--- src/rtl/adc_capture_sequencer.sv ---
// adc_capture_sequencer
//
// Sequences ADC samples into the 64-bit PIO capture RAM. After a start pulse,
// each qualified sample becomes one RAM write. Consecutive writes are spaced by
// at least (throttle+1) cycles. The capture stops after the programmed depth,
// or when the host aborts. All logic runs on the rising edge of i_62clk.
//
// Optional feature (macro ADC_CAPTURE_RING_EN):
//   Adds i_ring and o_wrapped. With i_ring=1 latched at start, the capture
//   runs as a ring buffer. It wraps to address 0 at the programmed depth and
//   continues until it is aborted.
//
// Ports:
//   i_62clk      capture clock
//   i_reset      asynchronous active-high reset
//   i_start      start pulse, honoured only when idle
//   i_abort      abort, returns to idle from any state
//   i_depth      words to capture (0 = 2^ADDR_W)
//   i_throttle   idle cycles between writes (0 = back-to-back)
//   i_adc_data   ADC sample
//   i_adc_valid  sample qualifier
//   i_ring       (ring build only) ring-buffer mode, latched at start
//   o_wrapped    (ring build only) sticky: the ring has wrapped at least once
//   o_wr_en      RAM write enable, one-cycle pulse per sample
//   o_wr_addr    RAM write address (holds the last written address)
//   o_wr_data    RAM write data, 0 outside write pulses
//   o_byteen     byte enables, all ones during write pulses
//   o_busy       capture in progress
//   o_done       sticky capture-complete flag
//   o_count      words written in the current or last capture
module adc_capture_sequencer #(
    parameter int ADDR_W = 14,
    parameter int DATA_W = 64,
    parameter int THR_W  = 5
) (
    input  logic                i_62clk,
    input  logic                i_reset,
    input  logic                i_start,
    input  logic                i_abort,
    input  logic [ADDR_W-1:0]   i_depth,
    input  logic [THR_W-1:0]    i_throttle,
    input  logic [DATA_W-1:0]   i_adc_data,
    input  logic                i_adc_valid,
`ifdef ADC_CAPTURE_RING_EN
    input  logic                i_ring,
    output logic                o_wrapped,
`endif
    output logic                o_wr_en,
    output logic [ADDR_W-1:0]   o_wr_addr,
    output logic [DATA_W-1:0]   o_wr_data,
    output logic [DATA_W/8-1:0] o_byteen,
    output logic                o_busy,
    output logic                o_done,
    output logic [ADDR_W:0]     o_count
);

    typedef enum logic [1:0] {
        IDLE  = 2'd0,
        WRITE = 2'd1,
        WAIT  = 2'd2
    } state_t;

    localparam logic [ADDR_W-1:0] ADDR_ONE  = {{(ADDR_W-1){1'b0}}, 1'b1};
    localparam logic [ADDR_W:0]   COUNT_ONE = {{ADDR_W{1'b0}}, 1'b1};
    localparam logic [THR_W-1:0]  THR_ONE   = {{(THR_W-1){1'b0}}, 1'b1};
    // A programmed depth of 0 stands for a full 2^ADDR_W word capture.
    localparam logic [ADDR_W:0]   FULL_DEPTH = {1'b1, {ADDR_W{1'b0}}};

    state_t             state;
    logic [ADDR_W-1:0]  addr;
    logic [ADDR_W:0]    depth_lat;
    logic [THR_W-1:0]   thr_lat;
    logic [THR_W-1:0]   wait_cnt;
    logic               ring_mode;

    logic [ADDR_W:0]    count_inc;
    logic [ADDR_W:0]    addr_inc;
    logic               last_word;
    logic               wrap_point;

`ifdef ADC_CAPTURE_RING_EN
    logic               ring_lat;
    assign ring_mode = ring_lat;
`else
    assign ring_mode = 1'b0;
`endif

    assign count_inc  = o_count + COUNT_ONE;
    assign addr_inc   = {1'b0, addr} + COUNT_ONE;
    // The write now being made is the last word of the programmed depth.
    assign last_word  = (count_inc == depth_lat);
    // The write now being made targets the last address of the buffer.
    assign wrap_point = (addr_inc == depth_lat);

    always_ff @(posedge i_62clk or posedge i_reset) begin
        if (i_reset) begin
            state     <= IDLE;
            addr      <= '0;
            depth_lat <= '0;
            thr_lat   <= '0;
            wait_cnt  <= '0;
            o_wr_en   <= 1'b0;
            o_wr_addr <= '0;
            o_wr_data <= '0;
            o_byteen  <= '0;
            o_busy    <= 1'b0;
            o_done    <= 1'b0;
            o_count   <= '0;
`ifdef ADC_CAPTURE_RING_EN
            ring_lat  <= 1'b0;
            o_wrapped <= 1'b0;
`endif
        end else begin
            // Write strobes are single-cycle by default.
            o_wr_en   <= 1'b0;
            o_wr_data <= '0;
            o_byteen  <= '0;

            if (i_abort) begin
                // Abort overrides everything, including a start in IDLE or a
                // write in this cycle. A ring capture holds valid data, so an
                // abort there counts as completion.
                if (state != IDLE && ring_mode) begin
                    o_done <= 1'b1;
                end
                state  <= IDLE;
                o_busy <= 1'b0;
            end else begin
                case (state)
                    IDLE: begin
                        if (i_start) begin
                            depth_lat <= (i_depth == '0) ? FULL_DEPTH : {1'b0, i_depth};
                            thr_lat   <= i_throttle;
                            addr      <= '0;
                            o_count   <= '0;
                            o_done    <= 1'b0;
                            wait_cnt  <= '0;
                            o_busy    <= 1'b1;
                            state     <= WRITE;
`ifdef ADC_CAPTURE_RING_EN
                            ring_lat  <= i_ring;
                            o_wrapped <= 1'b0;
`endif
                        end
                    end

                    WRITE: begin
                        if (i_adc_valid) begin
                            o_wr_en   <= 1'b1;
                            o_wr_data <= i_adc_data;
                            o_wr_addr <= addr;
                            o_byteen  <= '1;
                            wait_cnt  <= '0;
                            // In ring mode the address wraps at the depth.
                            // Outside ring mode the capture ends there.
                            addr      <= wrap_point ? '0 : (addr + ADDR_ONE);
                            // The count saturates at depth, which only
                            // happens in ring mode.
                            if (o_count != depth_lat) begin
                                o_count <= count_inc;
                            end
`ifdef ADC_CAPTURE_RING_EN
                            if (ring_mode && wrap_point) begin
                                o_wrapped <= 1'b1;
                            end
`endif
                            if (last_word && !ring_mode) begin
                                state  <= IDLE;
                                o_done <= 1'b1;
                                o_busy <= 1'b0;
                            end else if (thr_lat == '0) begin
                                state <= WRITE;
                            end else begin
                                state <= WAIT;
                            end
                        end
                    end

                    WAIT: begin
                        // After WAIT cycles 0..throttle-1, the next edge
                        // returns to WRITE. This gives a spacing of
                        // throttle+1 cycles.
                        wait_cnt <= wait_cnt + THR_ONE;
                        if (wait_cnt == (thr_lat - THR_ONE)) begin
                            state <= WRITE;
                        end
                    end

                    default: begin
                        state  <= IDLE;
                        o_busy <= 1'b0;
                    end
                endcase
            end
        end
    end

endmodule

--- config.mk ---
export PLATFORM = asap7
export DESIGN_NAME = adc_capture_sequencer
export DESIGN_NICKNAME = d
export VERILOG_FILES = /design/src/rtl/adc_capture_sequencer.sv
export SDC_FILE = /design/constraint.sdc
export NUM_CORES = 1
export LEC_CHECK = 0
export BUFFER_PORTS_ARGS = -buffer_cell BUFx2_ASAP7_75t_R
export CORE_MARGIN = 0.5
export CORE_UTILIZATION = 30
export CORNER = BC
export CTS_BUF_LIST = BUFx16f_ASAP7_75t_R
export CTS_CLUSTER_DIAMETER = 5
export DETAILED_ROUTE_END_ITERATION = 10
export REMOVE_ABC_BUFFERS = 1
export SLEW_MARGIN = 20
export SYNTH_ARGS = -nofsm -noshare
export SYNTH_HDL_FRONTEND = slang
export SYNTH_SLANG_ARGS = --single-unit
--- constraint.sdc ---
# times in ps, capacitances in fF
create_clock -name i_62clk -period 755 [get_ports i_62clk]
set_clock_uncertainty 10 [all_clocks]
set_input_delay 75.5 -clock i_62clk [delete_from_list [all_inputs] [get_ports i_62clk]]
set_output_delay 75.5 -clock i_62clk [all_outputs]
set_load 3 [all_outputs]
==> flow_summary.ini, run 1 <==
[placement]
port_buffers = 191
place_area_um2 = 124
dp_hpwl_um = 1560
gp_congestion = 0.533

[finish]
diodes = 0
area_growth_pct = 26.0
fin_nets = 1106
drive_above_1_share_pct = 42.0
fin_area_um2 = 132

[power]
switching_share_pct = 36.4
combPwrFrac_pct = 39.7
p_per_area_nw_per_um2 = 9110
cell_internal_pwr_w = 0.000764
switchingPower_w = 0.000437
seq_power_share_pct = 30.1
ir_worst_vdd_v = 0.00292
p_leak_nw = 66.0
clkPwrFrac_pct = 30.2

[global_routing]
grt.total_usage_pct = 6.72
overflow = 0
grt_max_degree = 75
grt_pass1_wl_um = 3310
grt_pass1_vias = 6504

[min_path]
hold_depth = 2
hp-class = in -> reg

[routing]
drc = 0
firstDrtPassIters = 4
wire_per_inst_um = 1.79
vias = 7115
via_per_inst = 6.09
wirelength_um = 2100
drt_iter0_markers = 85
ant_nets = 0

[clock_tree]
cts.hold.buffers_added = 0
cts_resized = 0
clk_latency_ps = 49
cts_setup_buffers = 0
cts_buffers = 17
numClockSinks = 137
cts_max_level = 4
tritoncts = built
root_buffer = BUFx16f
clk_pin_slew_ps = 11
ctsLongestPathBuffers = 2

[die]
die_x_um = 19.7
die_y_um = 19.7
die_area_um2 = 387
core_area_um2 = 347
start_util_pct = 30.2
rows = 69
ios = 192

[run_status]
status = complete, no violations

[critical_path]
critPathKind = reg -> reg
reg2reg_depth = 8
worstSetupStartpointType = register
r2r_setup_slack_ps = 400
arrival_ps = 374
cp_max_fo = 14
cp_data_required_time_ps = 774
endpoint_kind = register

[timing]
hold_viol = 0
finalSetupTns_ps = 0
drv_slew = 0
slew_headroom_pct = 30.0
rsz0062_at_grt = false
finalSetupViolCount = 0
fmax_ghz = 2.82
tightest_slew_ps = 224
finalCritPeriodShare_pct = 47.0
finalWorstPathRequiredPeriod_ps = 355

[flow_run]
drv_cap = 0

[yosys]
yosysSeqAreaShare_pct = 49.6
ys.flop_type = DFFASRHQNx1
synth_top_area_share_pct = 49.6
yosys-top-cells-area = DFFASRHQNx1, AND2x2, OA21x2
ys_async_sr_fraction_pct = 100
synth_cell_types = 37
avgSynthCellArea_um2 = 0.145
synth_area_um2 = 105
ys_seq_elements = 137
synthCells = 722
yosysMostFrequentCell = DFFASRHQNx1
yosys.area.top_type = DFFASRHQNx1
yosys_warnings = 1
netlist_top_cells_count = DFFASRHQNx1, INVx1, AND2x2
-- power by group through the flow --
stage | combinational, W | clock, W | sequential [W]
CTS | 0.000479 | 0.000369 | 0.000362
detailed placement | 0.000478 | 0 | 0.000366
global route | 0.000499 | 0.000379 | 0.000367
finish | 0.000477 | 0.000362 | 0.000362
global placement | 0.000475 | 0 | 0.000366
floorplan | 0.000399 | 0 | 0.000357
-- layout by cell type (no fill, tap or decap), types with 9 or more instances in the layout --
master       instances
BUFx16f             17
OA21x2              64
TIEHIx1            137
INVx1              122
OR2x2                9
DFFASRHQNx1        137
AO21x1              33
OR3x1               20
AND2x2              77
OR4x1                9
NOR2x1              18
OAI21x1             11
OAI22x1             13
BUFx2              191
XNOR2x2             26
XOR2x2              17
AND3x1              19
NAND2x1             47
-- cell type report --
class / instances / area, um^2
fill: 1686 / 215
tap: 138 / 4.02
tie: 137 / 5.99
sequential: 137 / 51.9
timing repair buffer: 193 / 14.1
inverter: 123 / 5.41
multi-input combinational: 409 / 42.9
clock inverter: 15 / 2.03
clock buffer: 17 / 5.45
-- metal layers --
| metal | global-route usage, % | wire length, um |
|---|---|---|
| M7 | 0 | 0 |
| M6 | 0 | 0 |
| M5 | 2.07 | 65 |
| M4 | 2.39 | 207 |
| M3 | 12.1 | 923 |
| M2 | 16.7 | 901 |
-- sequential cells by signal, summed over array words and instances (netlist names) --
signal / flops
o_wr_addr: 14
thr_lat: 5
depth_lat: 15
o_wr_data: 64
wait_cnt: 5
addr: 14
o_done: 1
state: 2
o_busy: 1
o_count: 15
o_byteen: 1
-- worst max-delay path, stage by stage (launching register included) --
cell         delay (ps)
DFFASRHQNx1          71
OR4x1                59
OR3x2                40
OA21x2               20
OA211x2              22
OA31x2               17
AO21x2               29
OR2x2                44
OAI22x1              20
-- metrics by stage --
| stage | instances | hold slack, ps | total power, W | worst slack (ps) | utilization, % |
|---|---|---|---|---|---|
| 3_5_place_dp | 1137 | 36.6 | 0.000844 | 404 | 35.8 |
| 2_1_floorplan | 806 | 33.0 | 0.000756 | 403 | - |
| 3_3_place_gp | 1137 | 36.2 | 0.000841 | 408 | 35.8 |
| 5_1_grt | 1169 | 24.8 | 0.00124 | 388 | 38.0 |
| 6_report | 1169 | 29.2 | 0.00120 | 400 | 38.0 |
| 4_1_cts | 1169 | 24.9 | 0.00121 | 400 | 38.0 |
-- final timing paths --
| check | start | endpoint |
|---|---|---|
| max in group asynchronous | i_reset | o_count[6] |
| max reg2reg | addr[1] | addr[9] |
| min in group asynchronous | i_reset | o_wr_data[25] |
| min | i_adc_data[53] | o_wr_data[53] |
| max | addr[1] | addr[9] |
| min reg2reg | depth_lat[14] | depth_lat[14] |
-- kinds of logic after synthesis --
| logic type | share of synthesized area [%] |
|---|---|
| adder cells (fa/ha/maj) | 0.125 |
| XOR/XNOR | 6.92 |
| buffers and inverters | 9.36 |
| AO/OA/AOI/OAI | 14.6 |
| other | 0.0418 |
| flip-flops | 49.6 |
| AND/OR/NAND/NOR | 19.4 |
Note: power is estimated with default switching activity, not from simulation.
==> run 2, diff against run 1 <==
==> constraint.sdc (replaced) <==
# times in ps, capacitances in fF
create_clock -name i_62clk -period 305 [get_ports i_62clk]
set_clock_uncertainty 10 [all_clocks]
set_input_delay 30.5 -clock i_62clk [delete_from_list [all_inputs] [get_ports i_62clk]]
set_output_delay 30.5 -clock i_62clk [all_outputs]
set_load 3 [all_outputs]
==> flow_summary.ini, run 2 (synthesized netlist as in run 1, its figures left out) <==
[run_status]
status = complete, no violations

[critical_path]
cp_data_required_time_ps = 333
worstSetupStartpointType = register
worst-path-buf-inv = 1
reg2reg_depth = 9
crit_family = simple AND/OR/NAND/NOR gates
r2r-end = addr[2]
r2r_setup_slack_ps = 19
critPathKind = reg -> reg
r2r_start = addr[1]
cp_max_fo = 14
crit_chain = BUFx3, OR5x1, NOR2x1, XNOR2x2, AND3x1, AND5x1, AO21x2, OR2x2, OAI22x1
slowest_delay_ps = 42
endpoint_kind = register
slowest_stage = DFFASRHQNx1
arrival_ps = 314

[routing]
ant_nets = 0
vias = 8020
wl_m2_um = 941
firstDrtPassIters = 4
wl_m3_um = 1080
drc = 0
wl_m4_um = 230
via_per_inst = 5.89
wirelength_um = 2310
top_layer_used = M5
wire_per_inst_um = 1.70
drt_iter0_markers = 174

[global_routing]
grt_pass1_vias = 7397
grt_max_degree = 51
grt.total_usage_pct = 7.33
grt_pass1_wl_um = 3640
overflow = 0

[min_path]
whs_endpoint = depth_lat[11]
hold_depth = 3
min_from = i_depth[11]
hp-class = in -> reg

[clock_tree]
cts_max_level = 4
root_buffer = BUFx16f
numClockSinks = 137
cts_buffers = 17
clk_latency_ps = 48
cts_setup_buffers = 0
tritoncts = built
clk_pin_slew_ps = 10
ctsLongestPathBuffers = 2

[die]
start_util_pct = 30.2
die_area_um2 = 387
rows = 69
core_area_um2 = 347
ios = 192
die_x_um = 19.7
die_y_um = 19.7

[finish]
fin_nets = 1298
final_cell_mix = BUFx2, DFFASRHQNx1, TIEHIx1, INVx1, AND2x2
reg_top3 = o_wr_data: 64 flops, depth_lat: 15 flops, o_count: 15 flops
area_growth_pct = 39.3
drive_above_1_share_pct = 51.1
top_register = o_wr_data
diodes = 0
layout_commonest_cell = BUFx2
largest_reg_flops = 64

[timing]
hold_viol = 0
finalSetupTns_ps = 0
fmax_ghz = 3.50
drv_slew = 0
finalSetupViolCount = 0
finalWorstPathRequiredPeriod_ps = 286
rsz0062_at_grt = false
slew_headroom_pct = 59.4
tightest_slew_ps = 130
finalCritPeriodShare_pct = 93.8
whs_ps = 2.76

[power]
ir_worst_vdd_v = 0.00796
p_per_area_nw_per_um2 = 20900
p_leak_nw = 76.6
p_total_w = 0.00304

[placement]
gp_congestion = 0.542
dp_hpwl_um = 1650
port_buffers = 191

[flow_run]
drv_cap = 0
-- run 2: metal layers --
layer	track usage [%]	vias to the layer above
M6	0	0
M7	0	-
M5	1.88	0
M3	14.4	425
M2	17.6	4408
M1	-	3109
M4	2.03	78
-- run 2: timing repair --
item,CTS,global route
hold buffers,162,0
hold endpoints to repair,113,0
gates resized for setup,0,0
-- run 2: metrics by stage --
stage	util, %	std cells	area (um^2)	setup WS, ps
3_3_place_gp	36.6	1167	127	26.4
5_1_grt	42.0	1361	146	11.6
4_1_cts	42.0	1361	146	20.1
6_report	42.0	1361	146	19.0
3_5_place_dp	36.6	1167	127	23.6
2_1_floorplan	-	806	106	-39.1
-- run 2: how the worst max path moves through the flow --
stage / from / endpoint / slack, ps / cells after the start
6_report: addr[1] / addr[2] / 19 / 9
2_1_floorplan: state[0] / o_wr_addr[0] / -39 / 4
4_1_cts: addr[1] / addr[5] / 20 / 9
3_3_place_gp: addr[4] / addr[9] / 26 / 8
5_1_grt: addr[2] / addr[6] / 12 / 9
3_5_place_dp: addr[1] / addr[1] / 24 / 9
-- run 2: worst reg2reg max path: cells and delay by family (launching register included) --
kind	cells	stage delay, ps
XOR/XNOR	1	24
flip-flops	1	42
AND/OR/NAND/NOR	5	139
AO/OA/AOI/OAI	2	38
buffers and inverters	1	25
-- run 2: cell type report --
cell class                 instances  area [um^2]
multi-input combinational        409         42.9
tie                              137         5.99
fill                            1673          201
timing repair buffer             385         28.6
inverter                         123         5.41
sequential                       137         51.9
tap                              138         4.02
clock buffer                      17         5.45
clock inverter                    15         1.46
-- run 2: report_power, final --
| part | internal [W] | switching (W) | total (W) |
|---|---|---|---|
| clock network | 0.000535 | 0.000347 | 0.000882 |
| registers | 0.000715 | 0.000139 | 0.000854 |
| logic | 0.000693 | 0.000611 | 0.00130 |
==> run 3, diff against run 2 <==
--- a/config.mk
+++ b/config.mk
@@ -6,12 +6,15 @@
 export NUM_CORES = 1
 export LEC_CHECK = 0
 export BUFFER_PORTS_ARGS = -buffer_cell BUFx2_ASAP7_75t_R
+export CELL_PAD_IN_SITES_DETAIL_PLACEMENT = 1
+export CELL_PAD_IN_SITES_GLOBAL_PLACEMENT = 1
 export CORE_MARGIN = 0.5
 export CORE_UTILIZATION = 30
 export CORNER = BC
 export CTS_BUF_LIST = BUFx16f_ASAP7_75t_R
 export CTS_CLUSTER_DIAMETER = 5
 export DETAILED_ROUTE_END_ITERATION = 10
+export PLACE_DENSITY_LB_ADDON = 0.1
 export REMOVE_ABC_BUFFERS = 1
 export SLEW_MARGIN = 20
 export SYNTH_ARGS = -nofsm -noshare
==> flow_summary.ini, run 3 (synthesized netlist as in run 1, its figures left out) <==
[run_status]
status = complete, no violations

[power]
p_per_area_nw_per_um2 = 20800
p_total_w = 0.00303
seq_power_share_pct = 28.3
ir_worst_vdd_v = 0.00786
switching_share_pct = 36.0
switchingPower_w = 0.00109
cell_internal_pwr_w = 0.00194
p_leak_nw = 77.3
combPwrFrac_pct = 43.4
clkPwrFrac_pct = 28.3

[clock_tree]
clk_latency_ps = 48
numClockSinks = 137
cts_resized = 0
cts_buffers = 17
ctsLongestPathBuffers = 2
cts.hold.buffers_added = 168
cts_setup_buffers = 0
cts_max_level = 4
tritoncts = built
clk_pin_slew_ps = 10
root_buffer = BUFx16f

[placement]
gp_congestion = 0.529
dp_hpwl_um = 1740
place_area_um2 = 128
preCtsSetupSlack_ps = 15.7
port_buffers = 191

[flow_run]
drv_cap = 0

[timing]
drv_slew = 0
whs_ps = 3.23
tightest_slew_ps = 119
hold_viol = 0
finalCritPeriodShare_pct = 96.4
finalWorstPathRequiredPeriod_ps = 294
worst_slack_ps = 10.9
fmax_ghz = 3.40
slew_headroom_pct = 62.8
rsz0062_at_grt = false
finalSetupViolCount = 0

[min_path]
hold_depth = 3
min_from = i_depth[2]
hp-class = in -> reg
whs_endpoint = depth_lat[2]

[critical_path]
crit_family = simple AND/OR/NAND/NOR gates
cp_num_cells = 8
r2r_setup_slack_ps = 11
arrival_ps = 314
worstSetupStartpointType = register
r2r_start = addr[4]
worst-path-buf-inv = 0
slowest_stage = DFFASRHQNx1
crit_chain = OR3x1, OR3x2, OA21x2, OA211x2, OA31x2, AO21x2, OR2x2, OAI22x1
endpoint_kind = register
r2r-end = addr[9]
reg2reg_depth = 8
critPathKind = reg -> reg
cp_data_required_time_ps = 325
slowest_delay_ps = 57
cp_max_fo = 14

[die]
die_area_um2 = 387
die_y_um = 19.7
rows = 69
ios = 192
start_util_pct = 30.2
core_area_um2 = 347
die_x_um = 19.7

[finish]
reg_top3 = o_wr_data: 64 flops, depth_lat: 15 flops, o_count: 15 flops
largest_reg_flops = 64
area_growth_pct = 39.7
utilization_pct = 42.1
layout_commonest_cell = BUFx2
fin_nets = 1307
fin_area_um2 = 146
drive_above_1_share_pct = 51.5
diodes = 0
final_cell_mix = BUFx2, DFFASRHQNx1, TIEHIx1, INVx1, AND2x2
fill_cells = 2267
top_register = o_wr_data

[routing]
drc = 0
firstDrtPassIters = 4
vias = 7893
wl_m2_um = 1060
top_layer_used = M5
drt_iter0_markers = 92
wirelength_um = 2440
wl_m4_um = 139
wl_m3_um = 1170
via_per_inst = 5.76
ant_nets = 0
wire_per_inst_um = 1.78

[global_routing]
grt_pass1_vias = 7715
grt_max_degree = 49
grt_pass1_wl_um = 3860
overflow = 0
grt.total_usage_pct = 7.90
==> run 3: cell count changes in the layout (fill, tap and decap cells not counted) <==
cell / previous run / this run
CKINVDCx5p33: 1 / 0
INVx5: 5 / 1
BUFx6f: 1 / 4
BUFx2: 353 / 359
INVx4: 3 / 4
INVx2: 5 / 9
==> run 3: area by class of cell <==
cell class | instances | area (um^2) | area share (%)
clock buffers | 17 | 5.45 | 3.73
flip-flops and latches | 137 | 51.9 | 35.5
clock inverters | 15 | 1.05 | 0.718
well taps | 138 | 4.02 | 2.75
repair buffers | 394 | 29.5 | 20.1
multi-input cells | 409 | 42.9 | 29.3
inverters | 123 | 5.41 | 3.70
tie cells | 137 | 5.99 | 4.10
==> run 3: worst max-delay path by stage <==
stage             start      endpoint  slack, ps
2_1_floorplan  state[0]  o_wr_addr[0]        -39
3_3_place_gp    addr[4]       addr[9]         16
3_5_place_dp    addr[4]      addr[11]         16
4_1_cts         addr[4]       addr[9]         11
5_1_grt         addr[3]       addr[1]          2
6_report        addr[4]       addr[9]         11
==> run 3: power groups by stage <==
| stage | sequential [W] | clock (W) | combinational (W) |
|---|---|---|---|
| after floorplan | 0.000883 | 0 | 0.000988 |
| after global placement | 0.000871 | 0 | 0.00128 |
| after detailed placement | 0.000871 | 0 | 0.00128 |
| after CTS | 0.000862 | 0.000875 | 0.00133 |
| after global routing | 0.000871 | 0.000896 | 0.00138 |
| final | 0.000858 | 0.000859 | 0.00132 |
==> run 3: tightest hold or removal path, cell delays in order <==
cell,delay [ps]
BUFx2,10
BUFx2,14
OA21x2,17
==> run 3: per-stage QoR <==
| stage | TNS, ps | instances |
|---|---|---|
| floorplan | -3137 | 806 |
| global placement | 0 | 1170 |
| detailed placement | 0 | 1170 |
| CTS | 0 | 1370 |
| global route | 0 | 1370 |
| finish | 0 | 1370 |
==> run 3: routing by layer <==
metal | vias to the layer above | global-route usage (%)
M1 | 3126 | -
M2 | 4352 | 18.4
M3 | 321 | 15.8
M4 | 94 | 2.14
M5 | 0 | 2.33
M6 | 0 | 0
M7 | - | 0
